<file path="config.mk">
export PLATFORM = ihp-sg13g2
export DESIGN_NAME = alu_arbiter_flat
export DESIGN_NICKNAME = d
export VERILOG_FILES = /design/src/rtl/alu_arb_pkg.sv /design/src/rtl/alu_arbiter_if.sv /design/src/rtl/alu_8bit.sv /design/src/rtl/alu_rr_arbiter.sv /design/src/rtl/alu_arbiter.sv /design/src/flat_wrapper.sv
export SDC_FILE = /design/constraint.sdc
export NUM_CORES = 1
export LEC_CHECK = 0
export ABC_CLOCK_PERIOD_IN_PS = 3200
export BUFFER_PORTS_ARGS = -buffer_cell sg13g2_buf_4
export CORE_ASPECT_RATIO = 0.5
export CORE_MARGIN = 24
export CORE_UTILIZATION = 60
export DETAILED_ROUTE_END_ITERATION = 7
export GPL_ROUTABILITY_DRIVEN = 0
export GPL_TIMING_DRIVEN = 0
export PLACE_DENSITY = 0.86
export SLEW_MARGIN = 20
export SYNTH_ARGS = -nofsm -noshare
export SYNTH_HDL_FRONTEND = slang
export SYNTH_SLANG_ARGS = --single-unit
</file>
<file path="constraint.sdc">
create_clock -name clk -period 3.2 [get_ports clk]
set_clock_uncertainty 0.1 [all_clocks]
set_input_delay 0.16 -clock clk [delete_from_list [all_inputs] [get_ports clk]]
set_output_delay 0.16 -clock clk [all_outputs]
set_load 0.01 [all_outputs]
</file>
<file path="src/rtl/alu_arb_pkg.sv">
// alu_arb_pkg: shared FSM state, opcode and port-count definitions for the ALU arbiter slice.
package alu_arb_pkg;
    localparam int NPORT = 2;

    typedef enum logic [1:0] {
        IDLE,
        EXEC,
        RESP
    } state_t;

    localparam logic [2:0] OP_ADD = 3'b000;
    localparam logic [2:0] OP_SUB = 3'b001;
    localparam logic [2:0] OP_AND = 3'b010;
    localparam logic [2:0] OP_OR  = 3'b011;

    function automatic logic [NPORT-1:0] onehot(input logic idx);
        return idx ? 2'b10 : 2'b01;
    endfunction
endpackage

</file>
<file path="src/rtl/alu_arbiter_if.sv">
// alu_arbiter_if: two-port request/response bundle; master = requesters, slave = arbiter.
interface alu_arbiter_if;
    logic [1:0]  req_valid;
    logic [1:0]  req_ready;
    logic [15:0] req_a;
    logic [15:0] req_b;
    logic [5:0]  req_op;
    logic [1:0]  rsp_valid;
    logic [1:0]  rsp_ready;
    logic [7:0]  rsp_result;
    logic        rsp_cout;

    modport master (
        output req_valid, req_a, req_b, req_op, rsp_ready,
        input  req_ready, rsp_valid, rsp_result, rsp_cout
    );

    modport slave (
        input  req_valid, req_a, req_b, req_op, rsp_ready,
        output req_ready, rsp_valid, rsp_result, rsp_cout
    );
endinterface

</file>
<file path="src/rtl/alu_8bit.sv">
// alu_8bit: combinational 8-bit ALU; add/sub/and/or, opcodes 1xx give zero.
module alu_8bit
    import alu_arb_pkg::*;
(
    input  logic [7:0] a,
    input  logic [7:0] b,
    input  logic [2:0] op,
    output logic [7:0] result,
    output logic       cout
);
    logic [8:0] sum;

    assign sum    = {1'b0, a} + {1'b0, b};
    assign result = op == OP_ADD ? sum[7:0] :
                    op == OP_SUB ? a - b :
                    op == OP_AND ? a & b :
                    op == OP_OR  ? a | b : 8'h00;
    assign cout   = op == OP_ADD && sum[8];
endmodule

</file>
<file path="src/rtl/alu_rr_arbiter.sv">
// alu_rr_arbiter: two-input round-robin pick; prio names the winner on contention.
module alu_rr_arbiter
    import alu_arb_pkg::*;
(
    input  logic [NPORT-1:0] req,
    input  logic             prio,
    output logic [NPORT-1:0] grant,
    output logic             win
);
    assign win   = &req ? prio : req[1];
    assign grant = |req ? onehot(win) : '0;
endmodule

</file>
<file path="src/rtl/alu_arbiter.sv">
// alu_arbiter: shares one alu_8bit between two valid/ready requesters with round-robin priority.
// Define ALU_ARB_STATS_EN to add saturating per-port grant counters on grant_cnt.
module alu_arbiter
    import alu_arb_pkg::*;
#(
    parameter int STAT_W = 8
) (
    input  logic         clk,
    input  logic         rst_n,
    alu_arbiter_if.slave bus,
    output logic         busy
`ifdef ALU_ARB_STATS_EN
    ,
    output logic [NPORT*STAT_W-1:0] grant_cnt
`endif
);
    state_t           state;
    logic             prio, owner, win;
    logic [NPORT-1:0] grant, rsp_valid;
    logic [7:0]       op_a, op_b, alu_res, rsp_result;
    logic [2:0]       op_code;
    logic             alu_cout, rsp_cout;

    if (STAT_W < 1) begin : g_bad_stat_w
        $error("STAT_W must be at least 1");
    end

    alu_rr_arbiter u_arb (
        .req  (bus.req_valid),
        .prio (prio),
        .grant(grant),
        .win  (win)
    );

    alu_8bit u_alu (
        .a     (op_a),
        .b     (op_b),
        .op    (op_code),
        .result(alu_res),
        .cout  (alu_cout)
    );

    // rst_n gating holds req_ready at zero for the whole reset, not just after the first edge
    assign bus.req_ready  = (state == IDLE && rst_n) ? grant : '0;
    assign bus.rsp_valid  = rsp_valid;
    assign bus.rsp_result = rsp_result;
    assign bus.rsp_cout   = rsp_cout;
    assign busy           = state != IDLE;

    always_ff @(posedge clk or negedge rst_n) begin
        if (!rst_n) begin
            state      <= IDLE;
            prio       <= 1'b0;
            owner      <= 1'b0;
            op_a       <= '0;
            op_b       <= '0;
            op_code    <= '0;
            rsp_valid  <= '0;
            rsp_result <= '0;
            rsp_cout   <= 1'b0;
        end else begin
            case (state)
                IDLE: if (|bus.req_valid) begin
                    owner   <= win;
                    op_a    <= win ? bus.req_a[15:8] : bus.req_a[7:0];
                    op_b    <= win ? bus.req_b[15:8] : bus.req_b[7:0];
                    op_code <= win ? bus.req_op[5:3] : bus.req_op[2:0];
                    state   <= EXEC;
                end
                EXEC: begin
                    rsp_result <= alu_res;
                    rsp_cout   <= alu_cout;
                    rsp_valid  <= onehot(owner);
                    state      <= RESP;
                end
                RESP: if (bus.rsp_ready[owner]) begin
                    rsp_valid <= '0;
                    prio      <= !owner;
                    state     <= IDLE;
                end
                default: state <= IDLE;
            endcase
        end
    end

`ifdef ALU_ARB_STATS_EN
    for (genvar i = 0; i < NPORT; i++) begin : g_cnt
        logic [STAT_W-1:0] cnt;
        always_ff @(posedge clk or negedge rst_n) begin
            if (!rst_n) cnt <= '0;
            else if (bus.req_valid[i] && bus.req_ready[i] && !(&cnt)) cnt <= cnt + 1'b1;
        end
        assign grant_cnt[i*STAT_W +: STAT_W] = cnt;
    end
`endif
endmodule
</file>
<file path="src/flat_wrapper.sv">
// flat-port wrapper written by rule: the top's interface ports become plain ports
module alu_arbiter_flat import alu_arb_pkg::*;
#(
    parameter int STAT_W = 8
)
  (clk, rst_n, busy, bus_req_valid, bus_req_a, bus_req_b, bus_req_op, bus_rsp_ready, bus_req_ready, bus_rsp_valid, bus_rsp_result, bus_rsp_cout);
  alu_arbiter_if bus_i ();
  input  logic clk;
  input  logic rst_n;
  output logic busy;
  input wire logic [$bits(bus_i.req_valid)-1:0] bus_req_valid;
  input wire logic [$bits(bus_i.req_a)-1:0] bus_req_a;
  input wire logic [$bits(bus_i.req_b)-1:0] bus_req_b;
  input wire logic [$bits(bus_i.req_op)-1:0] bus_req_op;
  input wire logic [$bits(bus_i.rsp_ready)-1:0] bus_rsp_ready;
  output wire logic [$bits(bus_i.req_ready)-1:0] bus_req_ready;
  output wire logic [$bits(bus_i.rsp_valid)-1:0] bus_rsp_valid;
  output wire logic [$bits(bus_i.rsp_result)-1:0] bus_rsp_result;
  output wire logic [$bits(bus_i.rsp_cout)-1:0] bus_rsp_cout;
  assign bus_i.req_valid = bus_req_valid;
  assign bus_i.req_a = bus_req_a;
  assign bus_i.req_b = bus_req_b;
  assign bus_i.req_op = bus_req_op;
  assign bus_i.rsp_ready = bus_rsp_ready;
  assign bus_req_ready = bus_i.req_ready;
  assign bus_rsp_valid = bus_i.rsp_valid;
  assign bus_rsp_result = bus_i.rsp_result;
  assign bus_rsp_cout = bus_i.rsp_cout;
  alu_arbiter #(.STAT_W(STAT_W)) u_core (.clk(clk), .rst_n(rst_n), .bus(bus_i), .busy(busy));
endmodule
</file>
Yosys cells after proc, flatten, opt, wreduce, memory -nomap -nowiden:

Index checks and enable logic that the tools add are counted.

* add/subtract/negate cells: 2
* multiply operators: 0
* div/mod/pow operators: 0
* magnitude comparators: 1
* equal/unequal tests: 7
* shift operators: 0
* muxes and demuxes: 18
* bitwise gates (word level): 2
* reductions and logical operators: 13

Operators with widths (count)
* 2-to-1 mux 8 bit: 6
* 2-to-1 mux 2 bit: 6
* AND reduction 2 bit: 5
* adder 8 x 8 -> 9 bit: 1
* AND 8 bit: 1
* OR 8 bit: 1
* subtractor 8 bit: 1
* == test 3 x 2 -> 1 bit (second input constant): 2
* one-hot mux 2 bit (3 select lines): 1
* one-hot mux 2 bit (2 select lines): 1
* nonzero test 2 bit: 2
* == test 3 x 1 -> 1 bit (second input constant): 1
* zero test 3 bit: 1
* 2-to-1 mux 1 bit: 3
* 2-to-1 mux 3 bit: 1
* == test 2 x 1 -> 1 bit (second input constant): 1
* == test 2 bit (second input constant): 1
* logical AND 1 bit: 2
* zero test 2 bit: 1
* < comparator 1 x 2 -> 1 bit (second input constant): 1
* != test 2 x 1 -> 1 bit (second input constant): 1
* != test 2 bit (second input constant): 1
* OR reduction 2 bit: 1
* zero test 1 bit: 1

* bits in registers: 34
* latch bits: 0
* memory bits (writable): 0
* ROM bits: 0
* memories kept: 0

Depth between registers and ports, before layout:

* depth in word-level cells: 5
* gate-level depth with buffers: 8
* gate-level depth less buffers: 7

Hierarchy:

From an unflattened synthesis, not the netlist that was laid out.

* cell total of the unflattened synthesis: 306
* area total of the unflattened synthesis: 4753.5 um^2

By module, submodules not included
* alu_arbiter: times used 1, cells each 112, area an instance 2835.9 um^2
* alu_8bit: times used 1, cells each 189, area an instance 1877.7 um^2
* alu_rr_arbiter: times used 1, cells each 5, area an instance 39.9 um^2

Worst setup path before layout:

Ideal clock, no wire load.

* path type: reg-to-reg
* from: register u_core.op_b[2]
* to: register u_core.rsp_result[7] (netlist: u_core.bus.rsp_result[7])
* setup time: 117 ps
* arrival: 1200 ps
* required time: 2983 ps
* path slack: 1783 ps
* cell stages (with the launch flop): 8
* buffers on the path: 0
* clock period less this slack: 1417 ps
* path through: dfrbpq_1 > inv_1 > a221oi_1 > a221oi_1 > o21ai_1 > a221oi_1 > o21ai_1 > a21o_1

* cells in the longest elaborated chain, start to end: 3

RTL lines
* start, declared: RTL line alu_arbiter.sv:20 `logic [7:0] op_a, op_b, alu_res, rsp_result;`
* start signal, assigned: RTL line alu_arbiter.sv:66 `op_b <= win ? bus.req_b[15:8] : bus.req_b[7:0];`
* subtractor 8 bit: RTL line alu_8bit.sv:15 `op == OP_SUB ? a - b :`
* 2-to-1 mux 8 bit: RTL line alu_8bit.sv:15
* 2-to-1 mux 8 bit *: RTL line alu_8bit.sv:14 `assign result = op == OP_ADD ? sum[7:0] :`
* end signal, assigned: RTL line alu_arbiter.sv:71 `rsp_result <= alu_res;`
* end, declared: RTL line alu_arbiter.sv:20

Every way passes the cells marked *; elsewhere a longest branch is shown, timed or not.
A chain may end at the register's enable or synchronous reset.

Final worst setup path:

* from: register u_core.op_a[2]
* to: register u_core.rsp_result[7] (netlist: u_core.bus.rsp_result[7])

* cells in the longest elaborated chain, start to end: 3

RTL lines
* start, declared: RTL line alu_arbiter.sv:20
* start signal, assigned: RTL line alu_arbiter.sv:65 `op_a <= win ? bus.req_a[15:8] : bus.req_a[7:0];`
* subtractor 8 bit: RTL line alu_8bit.sv:15
* 2-to-1 mux 8 bit: RTL line alu_8bit.sv:15
* 2-to-1 mux 8 bit *: RTL line alu_8bit.sv:14

Marked as above.

==> flow_summary.yaml <==
run_status:
  status: "finished clean"
yosys:
  synthCells: 347
  yosysWarnings: 1
  syn-num-nets: 391
  synth-seq-cells: 34
  synthesis.area_sq_um: 4680
  synthFlopType: "dfrbpq_1"
  synth.avg_cell_area_sq_um: 13.5
  seq_area_frac_synth_pct: 35.6
  synth_cell_types: 28
sta:
  period_share_pct: 58.7
  hold_violations: 0
  finalSetupViolCount: 0
  timing.fmax_ghz: 0.533
  period_minus_slack_ns: 1.88
  drv_slew: 0
  worst_pin_slew_ns: 0.504
  rsz0062_at_grt: "no"
  worst_hold_slack_ns: 0.0507
  slew_headroom_pct: 79.9
  fanout_violations: 0
  setup_tns_ns: 0
worst_setup_path:
  crit_buf_inv: 2
  path_class: "reg -> reg"
  crit_chain: "buf_8 -> buf_1 -> a221oi_1 -> a221oi_1 -> o21ai_1 -> a221oi_1 -> o21ai_1 -> a21o_1"
  cpPeakStageDelay_ns: 0.40
  crit_fanout: 8
  cp-start-kind: "flip-flop"
  critical_path_required_ns: 3.21
  crit_slowest_cell: "a221oi_1"
  cp_common_cell: "a221oi_1"
  cp-end-kind: "flip-flop"
  cp_top_family: "compound AO/OA/AOI/OAI gates"
  crit_arrival_ns: 1.89
floorplan:
  fp.coreArea_sq_um: 7080
  die_h_um: 110
  taps: 0
  io_pins: 58
  die_x_um: 173
  core.rowCount: 15
  die_area_sq_um: 19100
  initial_utilization_pct: 66.1
clock_tree:
  clockBufferDepth: 2
  cts_buffers: 9
  hold_buffers: 0
  cts_resized: 0
  h-tree-depth: 3
  cts_tree: "built"
  root_buffer: "buf_4"
  cts_setup_buffers: 0
  worstSkewPairLatency_ns: 0.23
  cts_num_sinks: 34
  clkTransAtPathRegs_ns: 0.04
placement:
  port_buffers: 57
  dpl.hpwl_mm: 10.1
  post-place-cells: 428
grt:
  antenna_found_initial: 0
  grt_max_degree: 9
  grt_pass1_wl_mm: 19.5
  overflow: 0
  grt_usage_pct: 8.84
  grt_pass1_vias: 2911
finish:
  drive_gt1_share_pct: 15.6
  layoutNonFillerInstCount: 443
  n_antenna_cell: 0
  fin_nets: 483
  syn_to_final_growth_pct: 24.9
detailed_routing:
  dr.pass1.iters: 5
  drt-total-wl_mm: 12.3
  vias_per_cell: 6.55
  routed-via-count: 2903
  drc: 0
  ant_nets: 0
  drtIter0Drc: 297
  wire_per_inst_um: 27.8
pwr:
  vdd_ir_drop_max_mv: 13.3
  fin_total_pwr_uw: 2630
  p_per_area_nw_per_um2: 451
  cellLeakagePower_uw: 0.121
worst_hold_path:
  hold_path_class: "in -> reg"
run:
  drv_cap: 0
==> through the flow <==
step	utilization [%]	setup WS, ns	instance area [sq um]
CTS	82.5	1.36	5840
detailed placement	80.2	1.37	5680
global route	82.5	1.16	5840
global placement	77.8	1.60	5500
floorplan	-	1.78	4680
finish	82.5	1.32	5840
==> final timing paths <==
kind                                     startpoint                  endpoint  slack [ns]  cells after the start
setup / recovery                     u_core.op_a[2]  u_core.bus.rsp_result[7]        1.32                      8
min in group asynchronous                     rst_n         u_core.op_code[0]        0.18                      2
hold reg to reg            u_core.bus.rsp_result[4]  u_core.bus.rsp_result[4]        0.19                      2
max in group asynchronous                     rst_n   u_core.bus.rsp_valid[1]        2.02                      5
setup reg to reg                     u_core.op_a[2]  u_core.bus.rsp_result[7]        1.32                      8
hold / removal                         bus_req_b[7]            u_core.op_b[7]        0.05                      3
==> power by group <==
part / total (uW) / switching, uW / internal (uW)
combinational: 1460 / 871 / 594
clock: 225 / 116 / 109
sequential: 942 / 89.2 / 853
total: 2630 / 1080 / 1560
==> sequential cells by signal (all words and copies together), names as in the netlist <==
register / flops
u_core.bus.rsp_result: 8
u_core.op_b: 8
u_core.owner: 1
u_core.prio: 1
u_core.bus.rsp_valid: 2
u_core.bus.rsp_cout: 1
u_core.op_code: 3
u_core.state: 2
u_core.op_a: 8
==> cell usage after synthesis (5+ instances only) <==
cell	number	area share, %
a21oi_1	41	8.0
dfrbpq_1	34	36
nor3_1	5	0.97
a21o_1	9	2.4
nor2_1	31	4.8
xor2_1	10	3.1
xnor2_1	5	1.6
a221oi_1	16	5.0
nor2b_1	6	1.2
nand2_1	40	6.2
o21ai_1	44	8.5
nand2b_1	14	2.7
nand3_1	10	1.9
inv_1	14	1.6
mux2_1	14	5.4
and2_1	15	2.9
buf_1	21	3.3
==> placed cells by master (no fill, tap or decap) <==
cell type,instances
a21o_1,9
a21oi_1,41
a221oi_1,16
a22oi_1,2
and2_1,15
and3_1,2
buf_1,45
buf_4,67
buf_8,1
dfrbpq_1,34
inv_1,20
mux2_1,14
nand2_1,40
nand2b_1,14
nand3_1,10
nand3b_1,2
nand4_1,3
nor2_1,31
nor2b_1,6
nor3_1,5
nor4_1,3
o21ai_1,44
or2_1,1
or2_2,1
or3_1,1
or4_1,1
xnor2_1,5
xor2_1,10
==> worst reg2reg max path: stages (launching register included) <==
cell	delay [ns]
dfrbpq_1	0.19
buf_8	0.08
buf_1	0.14
a221oi_1	0.40
a221oi_1	0.28
o21ai_1	0.19
a221oi_1	0.11
o21ai_1	0.14
a21o_1	0.13
==> layer usage <==
| metal | GRT usage (%) | wire length [um] |
|---|---|---|
| Metal3 | 14.3 | 5560 |
| Metal2 | 21.3 | 5810 |
| Metal4 | 0.702 | 949 |
| Metal5 | 0 | 6 |
==> layout make-up <==
cell class                 instances  area [sq um]
sequential                        34          1670
buffer                            23           191
multi-input combinational        276          2740
clock buffer                       9           131
clock inverter                     6          32.7
timing repair buffer              81          1000
inverter                          14          76.2
fill                             287          1240
==> cell families (layout without fill, tap and decap cells) <==
group / count (synthesis) / in the layout / share of synthesized area, %
AOI/OAI and AO/OA: 112 / 112 / 24.4
xor gates and xnor gates: 15 / 15 / 4.66
buffers and inverters: 37 / 133 / 5.70
DFF: 34 / 34 / 35.6
muxes: 14 / 14 / 5.43
and+or+nand+nor: 135 / 135 / 24.2
No activity file was read; power rests on OpenSTA's default activity.
